$ cat src/rtl/fec_block_ctrl.sv
`default_nettype none
// ============================================================================
// Module   : fec_block_ctrl
// Function : Block sequencer for the convolutional FEC stage. Buffers 96-bit
//            randomized blocks in bit RAM and replays each to the encoder
//            as a tail-biting preload followed by backpressured encode steps.
//            FEC_CTRL_PINGPONG_EN selects two banks (fill and encode
//            overlap). Without it, one bank is used and the two run in turn.
// Revision : 1.0  initial release
// ============================================================================
module fec_block_ctrl #(
  parameter int BLOCK_BITS = 96,
  parameter int PRELOAD    = 6,
  parameter int ADDR_W     = 7
) (
  input  logic              clk,
  input  logic              reset,
  input  logic              rand_valid,
  output logic              rand_ready,
  output logic              wr_en,
  output logic              wr_bank,
  output logic [ADDR_W-1:0] wr_addr,
  output logic              rd_en,
  output logic              rd_bank,
  output logic [ADDR_W-1:0] rd_addr,
  input  logic              intl_ready,
  output logic              enc_load,
  output logic              enc_step,
  output logic              enc_sof,
  output logic              enc_eof,
  output logic              busy
);

`ifdef FEC_CTRL_PINGPONG_EN
  localparam bit c_pingpong = 1'b1;
`else
  localparam bit c_pingpong = 1'b0;
`endif

  localparam logic [ADDR_W-1:0] c_last_addr    = ADDR_W'(BLOCK_BITS - 1);
  localparam logic [ADDR_W-1:0] c_preload_addr = ADDR_W'(BLOCK_BITS - PRELOAD);
  localparam logic [ADDR_W-1:0] c_addr_one     = ADDR_W'(1);

  typedef enum logic [1:0] {
    R_IDLE    = 2'd0,
    R_PRELOAD = 2'd1,
    R_ENCODE  = 2'd2,
    R_DONE    = 2'd3
  } rd_state_t;

  rd_state_t         r_state;
  rd_state_t         w_state_nxt;
  logic [1:0]        r_full;
  logic [1:0]        w_full_nxt;
  logic              r_wr_bank;
  logic              r_rd_bank;
  logic [ADDR_W-1:0] r_wr_addr;
  logic [ADDR_W-1:0] r_rd_addr;
  logic              r_enc_load;
  logic              r_enc_step;
  logic              r_enc_sof;
  logic              r_enc_eof;
  logic              w_rand_ready;
  logic              w_wr_en;
  logic              w_wr_last;
  logic              w_rd_en;
  logic              w_rd_at_last;
  logic              w_done;

  assign w_rand_ready = !r_full[r_wr_bank];
  assign w_wr_en      = rand_valid & w_rand_ready;
  assign w_wr_last    = w_wr_en && (r_wr_addr == c_last_addr);
  assign w_rd_at_last = (r_rd_addr == c_last_addr);

  // Fill side: sequential write address, bank flips on the last bit of a block
  always_ff @(posedge clk) begin
    if (reset) begin
      r_wr_addr <= '0;
      r_wr_bank <= 1'b0;
    end else if (w_wr_en) begin
      if (w_wr_last) begin
        r_wr_addr <= '0;
        r_wr_bank <= c_pingpong ? ~r_wr_bank : 1'b0;
      end else begin
        r_wr_addr <= r_wr_addr + c_addr_one;
      end
    end
  end

  // Set and clear can coincide only on opposite banks, so both are applied
  always_comb begin
    w_full_nxt = r_full;
    if (w_done)
      w_full_nxt[r_rd_bank] = 1'b0;
    if (w_wr_last)
      w_full_nxt[r_wr_bank] = 1'b1;
  end

  always_ff @(posedge clk) begin
    if (reset)
      r_full <= 2'b00;
    else
      r_full <= w_full_nxt;
  end

  always_ff @(posedge clk) begin
    if (reset)
      r_state <= R_IDLE;
    else
      r_state <= w_state_nxt;
  end

  always_comb begin
    w_state_nxt = r_state;
    w_rd_en     = 1'b0;
    w_done      = 1'b0;
    case (r_state)
      R_IDLE: begin
        if (r_full[r_rd_bank])
          w_state_nxt = R_PRELOAD;
      end
      R_PRELOAD: begin
        w_rd_en = 1'b1;
        if (w_rd_at_last)
          w_state_nxt = R_ENCODE;
      end
      R_ENCODE: begin
        w_rd_en = intl_ready;
        if (intl_ready && w_rd_at_last)
          w_state_nxt = R_DONE;
      end
      R_DONE: begin
        w_done      = 1'b1;
        w_state_nxt = R_IDLE;
      end
      default: w_state_nxt = R_IDLE;
    endcase
  end

  // Read addressing: preload walks the block tail, encode walks from zero
  always_ff @(posedge clk) begin
    if (reset) begin
      r_rd_addr <= '0;
      r_rd_bank <= 1'b0;
    end else begin
      case (r_state)
        R_IDLE: begin
          if (r_full[r_rd_bank])
            r_rd_addr <= c_preload_addr;
        end
        R_PRELOAD: begin
          r_rd_addr <= w_rd_at_last ? '0 : r_rd_addr + c_addr_one;
        end
        R_ENCODE: begin
          if (w_rd_en)
            r_rd_addr <= w_rd_at_last ? '0 : r_rd_addr + c_addr_one;
        end
        R_DONE: begin
          r_rd_bank <= c_pingpong ? ~r_rd_bank : 1'b0;
        end
        default: r_rd_addr <= '0;
      endcase
    end
  end

  // Encoder strobes line up with RAM data, one clock after the read
  always_ff @(posedge clk) begin
    if (reset) begin
      r_enc_load <= 1'b0;
      r_enc_step <= 1'b0;
      r_enc_sof  <= 1'b0;
      r_enc_eof  <= 1'b0;
    end else begin
      r_enc_load <= w_rd_en && (r_state == R_PRELOAD);
      r_enc_step <= w_rd_en && (r_state == R_ENCODE);
      r_enc_sof  <= w_rd_en && (r_state == R_ENCODE) && (r_rd_addr == '0);
      r_enc_eof  <= w_rd_en && (r_state == R_ENCODE) && w_rd_at_last;
    end
  end

  assign rand_ready = w_rand_ready;
  assign wr_en      = w_wr_en;
  assign wr_bank    = r_wr_bank;
  assign wr_addr    = r_wr_addr;
  assign rd_en      = w_rd_en;
  assign rd_bank    = r_rd_bank;
  assign rd_addr    = r_rd_addr;
  assign enc_load   = r_enc_load;
  assign enc_step   = r_enc_step;
  assign enc_sof    = r_enc_sof;
  assign enc_eof    = r_enc_eof;
  assign busy       = (r_state != R_IDLE);

endmodule
`default_nettype wire

$ cat config.mk
export PLATFORM = asap7
export DESIGN_NAME = fec_block_ctrl
export DESIGN_NICKNAME = d
export VERILOG_FILES = /design/src/rtl/fec_block_ctrl.sv
export SDC_FILE = /design/constraint.sdc
export NUM_CORES = 1
export LEC_CHECK = 0
export BUFFER_PORTS_ARGS = -buffer_cell BUFx4_ASAP7_75t_R
export CORE_MARGIN = 1
export CORE_UTILIZATION = 48
export CORNER = TC
export CTS_CLUSTER_SIZE = 12
export DETAILED_ROUTE_END_ITERATION = 7
export PLACE_DENSITY = 0.79
export SLEW_MARGIN = 40
export SYNTH_ARGS = -nofsm -noshare
export SYNTH_HDL_FRONTEND = slang
export SYNTH_SLANG_ARGS = --single-unit
$ cat constraint.sdc
# times in ps, capacitances in fF
create_clock -name clk -period 253 [get_ports clk]
set_clock_uncertainty 20 [all_clocks]
set_input_delay 50.6 -clock clk [delete_from_list [all_inputs] [get_ports clk]]
set_output_delay 50.6 -clock clk [all_outputs]
set_load 0.5 [all_outputs]
==> Word-level counts from Yosys, hierarchy flattened <==
Index checks and enable logic that the tools add are counted.
{ "totals": {"regBits": 21, "out_inout_bits": 24, "word_cells": 47} }
{ "op_classes": {"addsub": 2, "eq_ne": 9, "mux": 13, "bitwise": 1, "n_reduce_logical": 14} }
{ "op_table": {"columns": ["cell", "count"], "rows": [
  ["$mux 7", 4],
  ["$pmux 7 s3", 1],
  ["$add 7x1->7 const B", 2],
  ["$eq 7x7->1 const B", 2],
  ["$ne 2x2->1 const B", 4],
  ["$pmux 2 s4", 1],
  ["$logic_not 7->1", 1],
  ["$logic_and 1x1->1", 6],
  ["$mux 2", 3],
  ["$reduce_and 3->1", 2],
  ["$eq 2x2->1 const B", 2],
  ["$reduce_bool 2->1", 2],
  ["$mux 1", 3],
  ["$reduce_bool 3->1", 1],
  ["$eq 2x1->1 const B", 1],
  ["$logic_not 2->1", 1],
  ["$pmux 1 s2", 1],
  ["$and 1x1->1", 1],
  ["$logic_not 1->1", 1]
]} }

==> Longest topological paths before layout <==
Gate-level depths: netlist of run 1.
{ "logic_depth": {"depth_word": 4, "mapped_depth": 6, "depth_no_buf": 5} }

==> Worst setup path before layout of run 1 <==
OpenSTA, ideal clock, no wires.
{ "synth_path": {"path_type": "reg-to-reg", "start": "register r_rd_addr[1], in the netlist rd_addr[1]", "end": "register r_state[0]", "setup_ps": 20.3, "arrival_time_ps": 227.6, "path_slack_ps": -14.9, "path_stages_with_launch": 6, "period_less_slack_ps": 267.9, "cell_sequence": "DFFHQNx1 -> OR5x1 -> OR3x1 -> OR2x2 -> OA211x2 -> NOR2x2"} }
{ "synth_between": {"elab_chain_cells": 4} }
{ "synth_lines": {"columns": ["element", "line_no", "rtl"], "rows": [
  ["from (decl)", "58", "logic [ADDR_W-1:0] r_rd_addr;"],
  ["from (signal assigned)", "149", "r_rd_addr <= c_preload_addr;"],
  ["from (signal assigned)", "152", "r_rd_addr <= w_rd_at_last ? '0 : r_rd_addr + c_addr_one;"],
  ["from (signal assigned)", "156", "r_rd_addr <= w_rd_at_last ? '0 : r_rd_addr + c_addr_one;"],
  ["$eq 7x7->1 (*)", "73", "assign w_rd_at_last = (r_rd_addr == c_last_addr);"],
  ["$logic_and 1x1->1", "129", "if (intl_ready && w_rd_at_last)"],
  ["$ne 2x2->1 (no line)", null, null],
  ["$reduce_and 3->1 (no line) (*)", null, null],
  ["to (signal assigned)", "110", "r_state <= w_state_nxt;"],
  ["to (decl)", "51", "rd_state_t r_state;"]
]} }
Every way passes the cells marked *; elsewhere a longest branch is shown, timed or not.
A chain may end at the register's enable or synchronous reset.

==> Worst setup path in the final report of run 1 <==
{ "layout_path": {"start": "register r_state[0]", "end": "output port rd_en"} }
{ "layout_between": {"elab_chain_cells": 2} }
{ "layout_lines": {"columns": ["element", "line_no", "rtl"], "rows": [
  ["$eq 2x2->1 or $eq 2x1->1 (tied branches)", "117", "case (r_state)"],
  ["$pmux 1 s2 (*)", "117", null],
  ["to (decl)", "23", "output logic rd_en,"]
]} }
Marks and branches as above.

==> metrics.md, run 1 <==
| Metric | Value |
|---|---|
| Outcome | complete, but fails checks |
| Failing checks | setup timing |
| Final hold violations | 0 |
| Vias in the first global route | 1,189 |
| H-tree depth | 1 |
| Internal reg-to-reg setup slack | -17 ps |
| Critical path class | flop to output pin |
| # Max-Cap Violations | 0 |
| Slack of the critical path | -20.4 ps |
| Num CTS Buffers | 3 |
| Core area | 29.5 sq um |
| Hold path start | reset |
| Routed WL | 313 microns |
| Wire length on M3 | 163 microns |
| Static leakage | 25.4 nW |
| Total GRT Usage | 6.63% |
| Hold Buf Count CTS | 0 |
| Share of cells above drive strength 1 | 49.1% |
| Unrepaired setup endpoints after global routing | yes |
| N_diodes | 0 |
| Synth Register Bits | 21 |
| Design area | 21.1 sq um |
| ANT nets after route | 0 |
| Data arrival, critical path | 203 ps |
| CP Data Required Time | 182 ps |
| DR vias | 1,213 |
| Die Area | 56.4 sq um |
| Drt drc | 0 |
| FF/Latch Area | 6.12 sq um |
| Sequential area share after synthesis | 42.0% |
| Tcrit/Tclk final | 108% |
| Area after detailed placement | 19.2 sq um |
| TritonCTS clock tree | done |
| Setup crit start kind | flop |
| Root Buffer | BUFx2 |
| Die Span Y | 7.51 microns |
| Syn Area/Cell | 0.122 sq um |
| Number of distinct library cells after synthesis | 29 |
| Via density | 5.80 |
| I/O pin total | 28 |
| Row count | 20 |
| Pins Over Slew Limit | 0 |
| Fillcell total | 164 |
| Total Power | 171 uW |
| Worst-Skew Late Latency | 48 ps |
| Area growth, synth to finish | 44.7% |
| IO Port Bufs | 25 |
| Max Freq | 3660 MHz |
| Worst Tran Pin Value | 71.3 ps |
| CTS Buffer Depth | 2 |
| Min-delay worst type | input port to flop |
| Yosys warns | 1 |
| Worst hold slack | 5.02 ps |
| Post-Syn Instances | 119 |
| Nets | 174 |
| WL per Instance | 1.50 microns |
| CP startpoint | r_state[0] |
| Initial Utilization | 49.5% |
| Slew Limit Headroom | 77.7% |
| Worst-path fanout max | 3 |
| Post-Syn Area | 14.6 sq um |
| TNS Setup | -105 ps |
| Max rail drop VDD | 5.61 mV |
| Total gr overflow | 0 |
| Largest net degree at the start of global routing | 13 |
| Worst r2r src | r_state[0] |
| Clock sinks | 21 |
| CP Capture Type | output pin |
| Area of the multi-input gates | 7.17 sq um |
| PD cells | 8090 mW/mm^2 |
| Die width | 7.51 microns |
| M2 WL | 109 microns |
| First-pass iteration count of the detailed router | 2 |
| Clock-pin slew on the worst setup and hold paths | 38 ps |
| Fin crit period | 273 ps |
| Detailed Place HPWL | 220 microns |
| First-pass GRT wire length | 490 microns |
| Setup violations, final | 11 |
| DR iter-0 viols | 26 |
| M4 WL | 21 microns |
| GPL Wtd Cong | 0.484 |
flip-flops by register name (all words and copies together) (netlist names):
name      flops
r_full        1
enc_sof       1
wr_addr       7
enc_load      1
r_state       2
enc_eof       1
enc_step      1
rd_addr       7
layout by cell type, fill, tap and decap left out:
master	count
BUFx2	3
OR2x4	1
AND2x2	3
OR3x1	7
XNOR2x2	2
OR3x2	2
NAND2x2	4
NAND2x1	5
BUFx6f	6
AND5x1	1
NOR2x2	1
XOR2x2	1
INVx2	2
AND4x1	2
OA211x2	4
TIELOx1	2
OR4x2	1
AO21x1	4
AOI211x1	2
OA21x2	4
NOR3x1	1
OR4x1	2
BUFx10	1
DFFHQNx1	21
INVx1	22
NOR2x1	4
INVx3	1
BUFx3	21
BUFx4	22
OR5x1	1
AOI21x1	3
OR2x2	4
AND3x1	9
cell type report:
cell class                 count  area share, %
clock buffer                   4           2.01
inverter                      25           5.46
multi-input combinational     68           34.0
sequential                    21           29.0
tap                           40           5.53
tie                            2          0.415
timing repair buffer          49           23.5
path summary, 6_finish.rpt:
check               endpoint  depth (start not counted)
hold / removal    r_state[0]                          2
setup / recovery       rd_en                          4
setup reg to reg  rd_addr[6]                          7
hold reg to reg    r_full[0]                          2
synthesized netlist by cell type:
cell      number  area, sq um
AND2x2         3        0.262
AND3x1         9        0.787
AND4x1         2        0.204
AND5x1         1        0.117
AO21x1         4        0.350
AOI211x1       2        0.350
AOI21x1        3        0.350
BUFx2          3        0.219
BUFx3          1       0.0875
DFFHQNx1      21         6.12
INVx1         24         1.05
INVx2          1       0.0583
NAND2x1        8        0.700
NAND2x2        1        0.146
NOR2x1         4        0.350
NOR2x2         1        0.146
NOR3x1         1        0.160
OA211x2        4        0.467
OA21x2         4        0.408
OR2x2          4        0.350
OR2x4          1        0.117
OR3x1          8        0.700
OR3x2          1        0.102
OR4x1          2        0.204
OR4x2          1        0.117
OR5x1          1        0.117
TIELOx1        1       0.0437
XNOR2x2        2        0.321
XOR2x2         1        0.160
critical path: stages (launching register included):
cell and delay (ps):
DFFHQNx1 66, INVx2 13, OR3x2 40, NAND2x2 17, BUFx6f 17
power by group:
part           switching (mW)  internal, mW
Combinational         0.00509       0.00636
Clock                  0.0307        0.0288
Sequential           0.000855        0.0986
Total                  0.0367         0.134
metal layers:
layer  part of all wire [%]  GRT usage [%]  vias to the layer above
M1                        -              -                      482
M2                       35           13.0                      637
M3                       52           13.9                       69
M4                      6.7           1.38                       25
M5                      6.1           4.00                        0
M6                        0              0                        0
M7                        0              0                        -
what timing repair did:
item	4_1_cts	5_1_grt
pin swaps	9	18
hold endpoints to repair	0	0
setup endpoints to repair	6	13
resized for setup	8	7
setup buffers	8	3
cell families (layout without fill, tap and decap cells):
kind of cell | Yosys count | after routing | synth area share, %
buf+inv | 29 | 78 | 9.71
flops | 21 | 21 | 42.0
compound gates | 17 | 17 | 13.2
xor+xnor | 3 | 3 | 3.30
other cells | 1 | 2 | 0.300
simple gates | 48 | 48 | 31.4
through the flow:
stage          setup WS (ps)  utilization (%)  std cells
6_report               -20.4             71.6        209
5_1_grt                -27.0             71.6        209
4_1_cts                -23.7             69.7        206
3_5_place_dp           -8.73             65.1        194
3_3_place_gp           -6.64             65.1        194
2_1_floorplan          -14.1                -        120
(Power assumes the default switching activity.)
==> inputs of run 2 (changes only) <==
--- a/config.mk
+++ b/config.mk
@@ -11,7 +11,7 @@
 export CORNER = TC
 export CTS_CLUSTER_SIZE = 12
 export DETAILED_ROUTE_END_ITERATION = 7
-export PLACE_DENSITY = 0.79
+export PLACE_DENSITY = 0.87
 export SLEW_MARGIN = 40
 export SYNTH_ARGS = -nofsm -noshare
 export SYNTH_HDL_FRONTEND = slang
==> metrics.md, run 2 (same netlist as run 1, synthesis figures left out) <==
| Metric | Value |
|---|---|
| Area growth, synth to finish | 43.5% |
| Share of cells above drive strength 1 | 49.1% (unchanged) |
| Max rail drop VDD | 5.78 mV (+3.1%) |
| CP Data Required Time | 182 ps (about the same) |
| Total gr overflow | 0 (unchanged) |
| Failing checks | setup timing |
| DR iter-0 viols | 29 (+12%) |
| DR vias | 1,216 (+0.25%) |
| IO Port Bufs | 25 (unchanged) |
| # Max-Cap Violations | 0 (unchanged) |
| Setup crit start kind | flop |
| Fin crit period | 270 ps (-3.87 ps) |
| Num CTS Buffers | 3 (unchanged) |
| GR Util M3 | 14.4% (+0.49 points) |
| Clock sinks | 21 (unchanged) |
| Most used cells in the layout excluding fill and tap cells | 22 x INVx1, 22 x BUFx4, 21 x DFFHQNx1, 21 x BUFx3, 9 x AND3x1 |
| Vias in the first global route | 1,204 (+1.3%) |
| Design area | 20.9 sq um (-0.83%) |
| Outcome | complete, but fails checks |
| Slack of the critical path | -16.6 ps (+3.87 ps) |
| Hold path start | reset |
| Static leakage | 25.5 nW (about the same) |
| Worst-Skew Late Latency | 47 ps (about the same) |
| WL per Instance | 1.49 microns (-0.64%) |
| Final hold violations | 0 (unchanged) |
| Internal cell power | 120 uW (-10%) |
| Slew Limit Headroom | 76.4% (-1.4 points) |
| Root Buffer | BUFx2 |
| Drt drc | 0 (unchanged) |
| Hold Path Depth | 2 (unchanged) |
| Power share of the sequential group | 64.2% (+5.8 points) |
| Initial Utilization | 49.5% (unchanged) |
| CP max stage cell | DFFHQNx1 |
| Max Freq | 3710 MHz (+1.4%) |
| Routed WL | 311 microns (-0.64%) |
| PD cells | 7420 mW/mm^2 (-8.2%) |
| Largest net degree at the start of global routing | 12 (-1) |
| Net Switching | 35.1 uW (-4.4%) |
| Setup violations, final | 8 (-3) |
| Unrepaired setup endpoints after global routing | yes |
| Die Span Y | 7.51 microns (unchanged) |
| Setup slack after placement | -1.18 ps (+7.55 ps) |
| H-tree depth | 1 (unchanged) |
| Detailed Place HPWL | 216 microns (-2.0%) |
| Total GRT Usage | 6.74% (+0.11 points) |
| Largest stage delay, worst path | 66 ps (about the same) |
| Clock Power Share | 29.3% (-5.6 points) |
| Worst-path fanout max | 2 (-1) |
| First-pass GRT wire length | 499 microns (+1.8%) |
| First-pass iteration count of the detailed router | 2 (unchanged) |
| Die width | 7.51 microns (unchanged) |
| Worst r2r src | r_state[0] |
| Tcrit/Tclk final | 107% (-1.5 points) |
| Cell Chain, Critical Path | INVx2, OR3x2, NAND2x2, BUFx6f |
| Critical path class | flop to output pin |
| ANT nets after route | 0 (unchanged) |
| CTS Buffer Depth | 2 (unchanged) |
| Via density | 5.82 (+0.25%) |
| Worst Tran Pin Value | 75.7 ps (+4.37 ps) |
| CP Capture Type | output pin |
| Internal reg-to-reg setup slack | -13 ps (+4 ps) |
| Hold path endpoint | r_full[0] |
| R2R Path End | rd_addr[6] |
| Clock-pin slew on the worst setup and hold paths | 35 ps (-3 ps) |
| Min-delay worst type | input port to flop |
| Row count | 20 (unchanged) |
| Data arrival, critical path | 199 ps (-4 ps) |
| Core area | 29.5 sq um (unchanged) |
| Switching share of power | 22.6% (+1.1 points) |
| Nets | 174 (unchanged) |
| M4 usage | 1.02% (-0.36 points) |
| GR Util M2 | 13.3% (+0.32 points) |
| I/O pin total | 28 (unchanged) |
| GPL Wtd Cong | 0.465 (-3.9%) |
| Die Area | 56.4 sq um (unchanged) |
| CP startpoint | r_state[0] |
| TritonCTS clock tree | done |
| N_diodes | 0 (unchanged) |
| Fillcell total | 129 (-21%) |
| Area after detailed placement | 19.3 sq um (+0.91%) |
| Reg2Reg Depth | 7 (unchanged) |
| Combinational group share of total power | 6.5% (-0.2 points) |
| Most used routing layer | M3 |
| Pins Over Slew Limit | 0 (unchanged) |
## run 2: critical path: cells and delay by family, from the launching register on
kind	cells	cell delay (ps)
and+or+nand+nor	2	56
buffers and inverters	2	29
DFF	1	66
## run 2: power groups by stage
stage / Clock, mW / Combinational (mW) / Sequential (mW)
3_3_place_gp: 0 / 0.0101 / 0.104
6_report: 0.0455 / 0.0101 / 0.0996
3_5_place_dp: 0 / 0.0102 / 0.104
4_1_cts: 0.0461 / 0.00998 / 0.0995
5_1_grt: 0.0487 / 0.0105 / 0.0996
2_1_floorplan: 0 / 0.00633 / 0.104
## run 2: repair_timing
item / 4_1_cts / 5_1_grt
endpoints found under the setup margin: 6 / 12
setup buffers: 10 / 0
gates resized for setup: 5 / 10
hold buffers: 0 / 0
pin swaps: 12 / 12
## run 2: cell type report
cell class / instances / area [sq um] / share of cell area [%]
clock buffer: 4 / 0.292 / 1.39
tap: 40 / 1.17 / 5.58
sequential: 21 / 6.12 / 29.3
inverter: 25 / 1.14 / 5.44
multi-input combinational: 68 / 7.17 / 34.3
timing repair buffer: 49 / 4.93 / 23.6
tie: 2 / 0.0875 / 0.418
## run 2: worst max-delay path by stage
stage	to	depth (start not counted)
2_1_floorplan	r_state[0]	5
3_3_place_gp	wr_addr[6]	6
3_5_place_dp	rd_addr[6]	5
4_1_cts	rd_en	4
5_1_grt	rd_en	4
6_report	rd_en	4
## run 2: metrics by stage
step	TNS (ps)	util [%]	instances	power, mW	hold WS (ps)
2_1_floorplan	-21.9	-	120	0.110	31.0
3_3_place_gp	0	65.7	196	0.114	45.2
3_5_place_dp	-2.46	65.7	196	0.114	45.9
4_1_cts	-51.6	69.9	209	0.156	6.01
5_1_grt	-112	71.0	209	0.159	5.40
6_report	-54.5	71.0	209	0.155	8.45
## run 2: metal layers
layer | wire length (microns) | up-vias | part of all wire [%]
M1 | - | 482 | -
M2 | 108 | 644 | 35
M3 | 161 | 67 | 52
M4 | 21 | 23 | 6.8
M5 | 20 | 0 | 6.4
M6 | 0 | 0 | 0
M7 | 0 | - | 0
==> inputs of run 3 (changes only) <==
--- a/config.mk
+++ b/config.mk
@@ -11,6 +11,7 @@
 export CORNER = TC
 export CTS_CLUSTER_SIZE = 12
 export DETAILED_ROUTE_END_ITERATION = 7
+export GPL_TIMING_DRIVEN = 0
 export PLACE_DENSITY = 0.87
 export SLEW_MARGIN = 40
 export SYNTH_ARGS = -nofsm -noshare
==> constraint.sdc (replaced) <==
# times in ps, capacitances in fF
create_clock -name clk -period 230 [get_ports clk]
set_clock_uncertainty 20 [all_clocks]
set_input_delay 46 -clock clk [delete_from_list [all_inputs] [get_ports clk]]
set_output_delay 46 -clock clk [all_outputs]
set_load 0.5 [all_outputs]
==> metrics.md, run 3 (same netlist as run 1, synthesis figures left out) <==
| Metric | Value |
|---|---|
| Fin crit period | 266 ps |
| Design area | 23.1 sq um (+10%) |
| Drt drc | 0 (unchanged) |
| Total GRT Usage | 7.39% (+0.64 points) |
| Most common cell after layout, fill and taps aside | BUFx3 |
| Detailed Place HPWL | 191 microns (-11%) |
| Slew Limit Headroom | 75.0% (-1.4 points) |
| Root Buffer | BUFx2 |
| Core area | 29.5 sq um (unchanged) |
| Die Span Y | 7.51 microns (unchanged) |
| Clock sinks | 21 (unchanged) |
| WL per Instance | 1.70 microns (+14%) |
| PD cells | 8350 mW/mm^2 (+12%) |
| CTS Buffer Depth | 2 (unchanged) |
| Worst hold slack | 23.0 ps (+14.6 ps) |
| Via density | 5.90 (+1.4%) |
| ANT nets after route | 0 (unchanged) |
| CP Data Required Time | 164 ps (-18 ps) |
| M4 WL | 38 microns (+81%) |
| Routed WL | 379 microns (+22%) |
| Tcrit/Tclk final | 116% |
| Highest routed layer | M5 |
| Worst-Skew Late Latency | 48 ps (about the same) |
| Wire length on M3 | 192 microns (+19%) |
| Outcome | complete, but fails checks |
| N_diodes | 0 (unchanged) |
| Area growth, synth to finish | 58.4% |
| Nets | 188 (+8.0%) |
| Most used cells in the layout excluding fill and tap cells | 26 x BUFx3, 20 x DFFHQNx1, 15 x BUFx6f |
| H-tree depth | 1 (unchanged) |
| Unrepaired setup endpoints after global routing | yes |
| Pins Over Slew Limit | 0 (unchanged) |
| Max rail drop VDD | 5.91 mV (+2.2%) |
| FF/Latch Area | 6.14 sq um (+0.24%) |
| I/O pin total | 28 (unchanged) |
| Fillcell total | 121 (-6.2%) |
| Setup violations, final | 19 (+11) |
| Die width | 7.51 microns (unchanged) |
| Total gr overflow | 0 (unchanged) |
| Min-delay worst type | input port to flop |
| Die Area | 56.4 sq um (unchanged) |
| # Max-Cap Violations | 0 (unchanged) |
| Final hold violations | 0 (unchanged) |
| Area after detailed placement | 18.4 sq um (-4.8%) |
| Max Freq | 3760 MHz |
| TritonCTS clock tree | done |
| Critical path class | flop to output pin |
| Area of the multi-input gates | 7.29 sq um (+1.6%) |
| First-pass iteration count of the detailed router | 3 (+1) |
| First-pass GRT wire length | 544 microns (+9.0%) |
| M2 WL | 128 microns (+19%) |
| GPL Wtd Cong | 0.464 (-0.28%) |
| IO Port Bufs | 25 (unchanged) |
| CP Capture Type | output pin |
| Failing checks | setup timing |
| Worst Tran Pin Value | 80.1 ps (+4.46 ps) |
| DR vias | 1,316 (+8.2%) |
| Static leakage | 30.4 nW (+19%) |
| Data arrival, critical path | 200 ps (about the same) |
| DR iter-0 viols | 20 (-31%) |
| Clock-pin slew on the worst setup and hold paths | 39 ps (+4 ps) |
| Num CTS Buffers | 3 (unchanged) |
| Slack of the critical path | -35.9 ps (-19.3 ps) |
| Setup crit start kind | flop |
| Largest net degree at the start of global routing | 13 (+1) |
| Worst-path fanout max | 2 (unchanged) |
| Row count | 20 (unchanged) |
| Vias in the first global route | 1,206 (+0.17%) |
| Initial Utilization | 49.5% (unchanged) |
| Share of cells above drive strength 1 | 59.0% (+9.9 points) |
## run 3: cell type report
| type | count | share of cell area (%) |
|---|---|---|
| tap | 40 | 5.06 |
| buffer | 3 | 0.948 |
| clock buffer | 4 | 1.83 |
| inverter | 25 | 5.69 |
| sequential | 21 | 26.6 |
| timing repair buffer | 60 | 27.9 |
| tie | 2 | 0.379 |
| multi-input combinational | 68 | 31.6 |
## run 3: path summary, 6_finish.rpt
path	depth (start not counted)	slack [ps]	to	start
worst max-delay path	4	-36	rd_en	r_state[0]
worst min-delay path	4	23	enc_step	reset
worst max register to register	6	-33	rd_addr[2]	r_state[0]
worst min register to register	2	47	wr_addr[4]	wr_addr[4]
## run 3: report_power, final
| part | internal (mW) | leakage [nW] | switching, mW |
|---|---|---|---|
| Clock | 0.0317 | 0.512 | 0.0348 |
| Sequential | 0.108 | 4.66 | 0.000783 |
| Combinational | 0.00922 | 25.2 | 0.00744 |
## run 3: worst max-delay path, cell delays in order, from the launching register on
cell	delay [ps]
DFFHQNx2	67
INVx2	12
OR3x2	40
NAND2x2	15
BUFx6f	17
## run 3: per-layer routing
layer  vias up  GRT usage, %
M3          96          15.2
M6           0             0
M2         687          16.0
M1         510             -
M7           -             0
M5           0          2.96
M4          23          1.74
## run 3: repair_timing
item	4_1_cts	5_1_grt
endpoints found under the hold margin	1	0
hold buffers	1	0
setup buffers	25	10
pin swaps	17	13
endpoints found under the setup margin	22	29
resized for setup	18	21
## run 3: per-stage QoR
step	std cells	TNS, ps	setup WS [ps]	util [%]	total power, mW
final	223	-384	-35.9	78.3	0.192
after global routing	223	-483	-42.1	78.3	0.196
after CTS	215	-314	-35.2	74.0	0.188
after detailed placement	185	-303	-45.8	62.5	0.126
after global placement	185	-275	-45.0	62.5	0.126
after floorplan	120	-139	-37.1	-	0.121
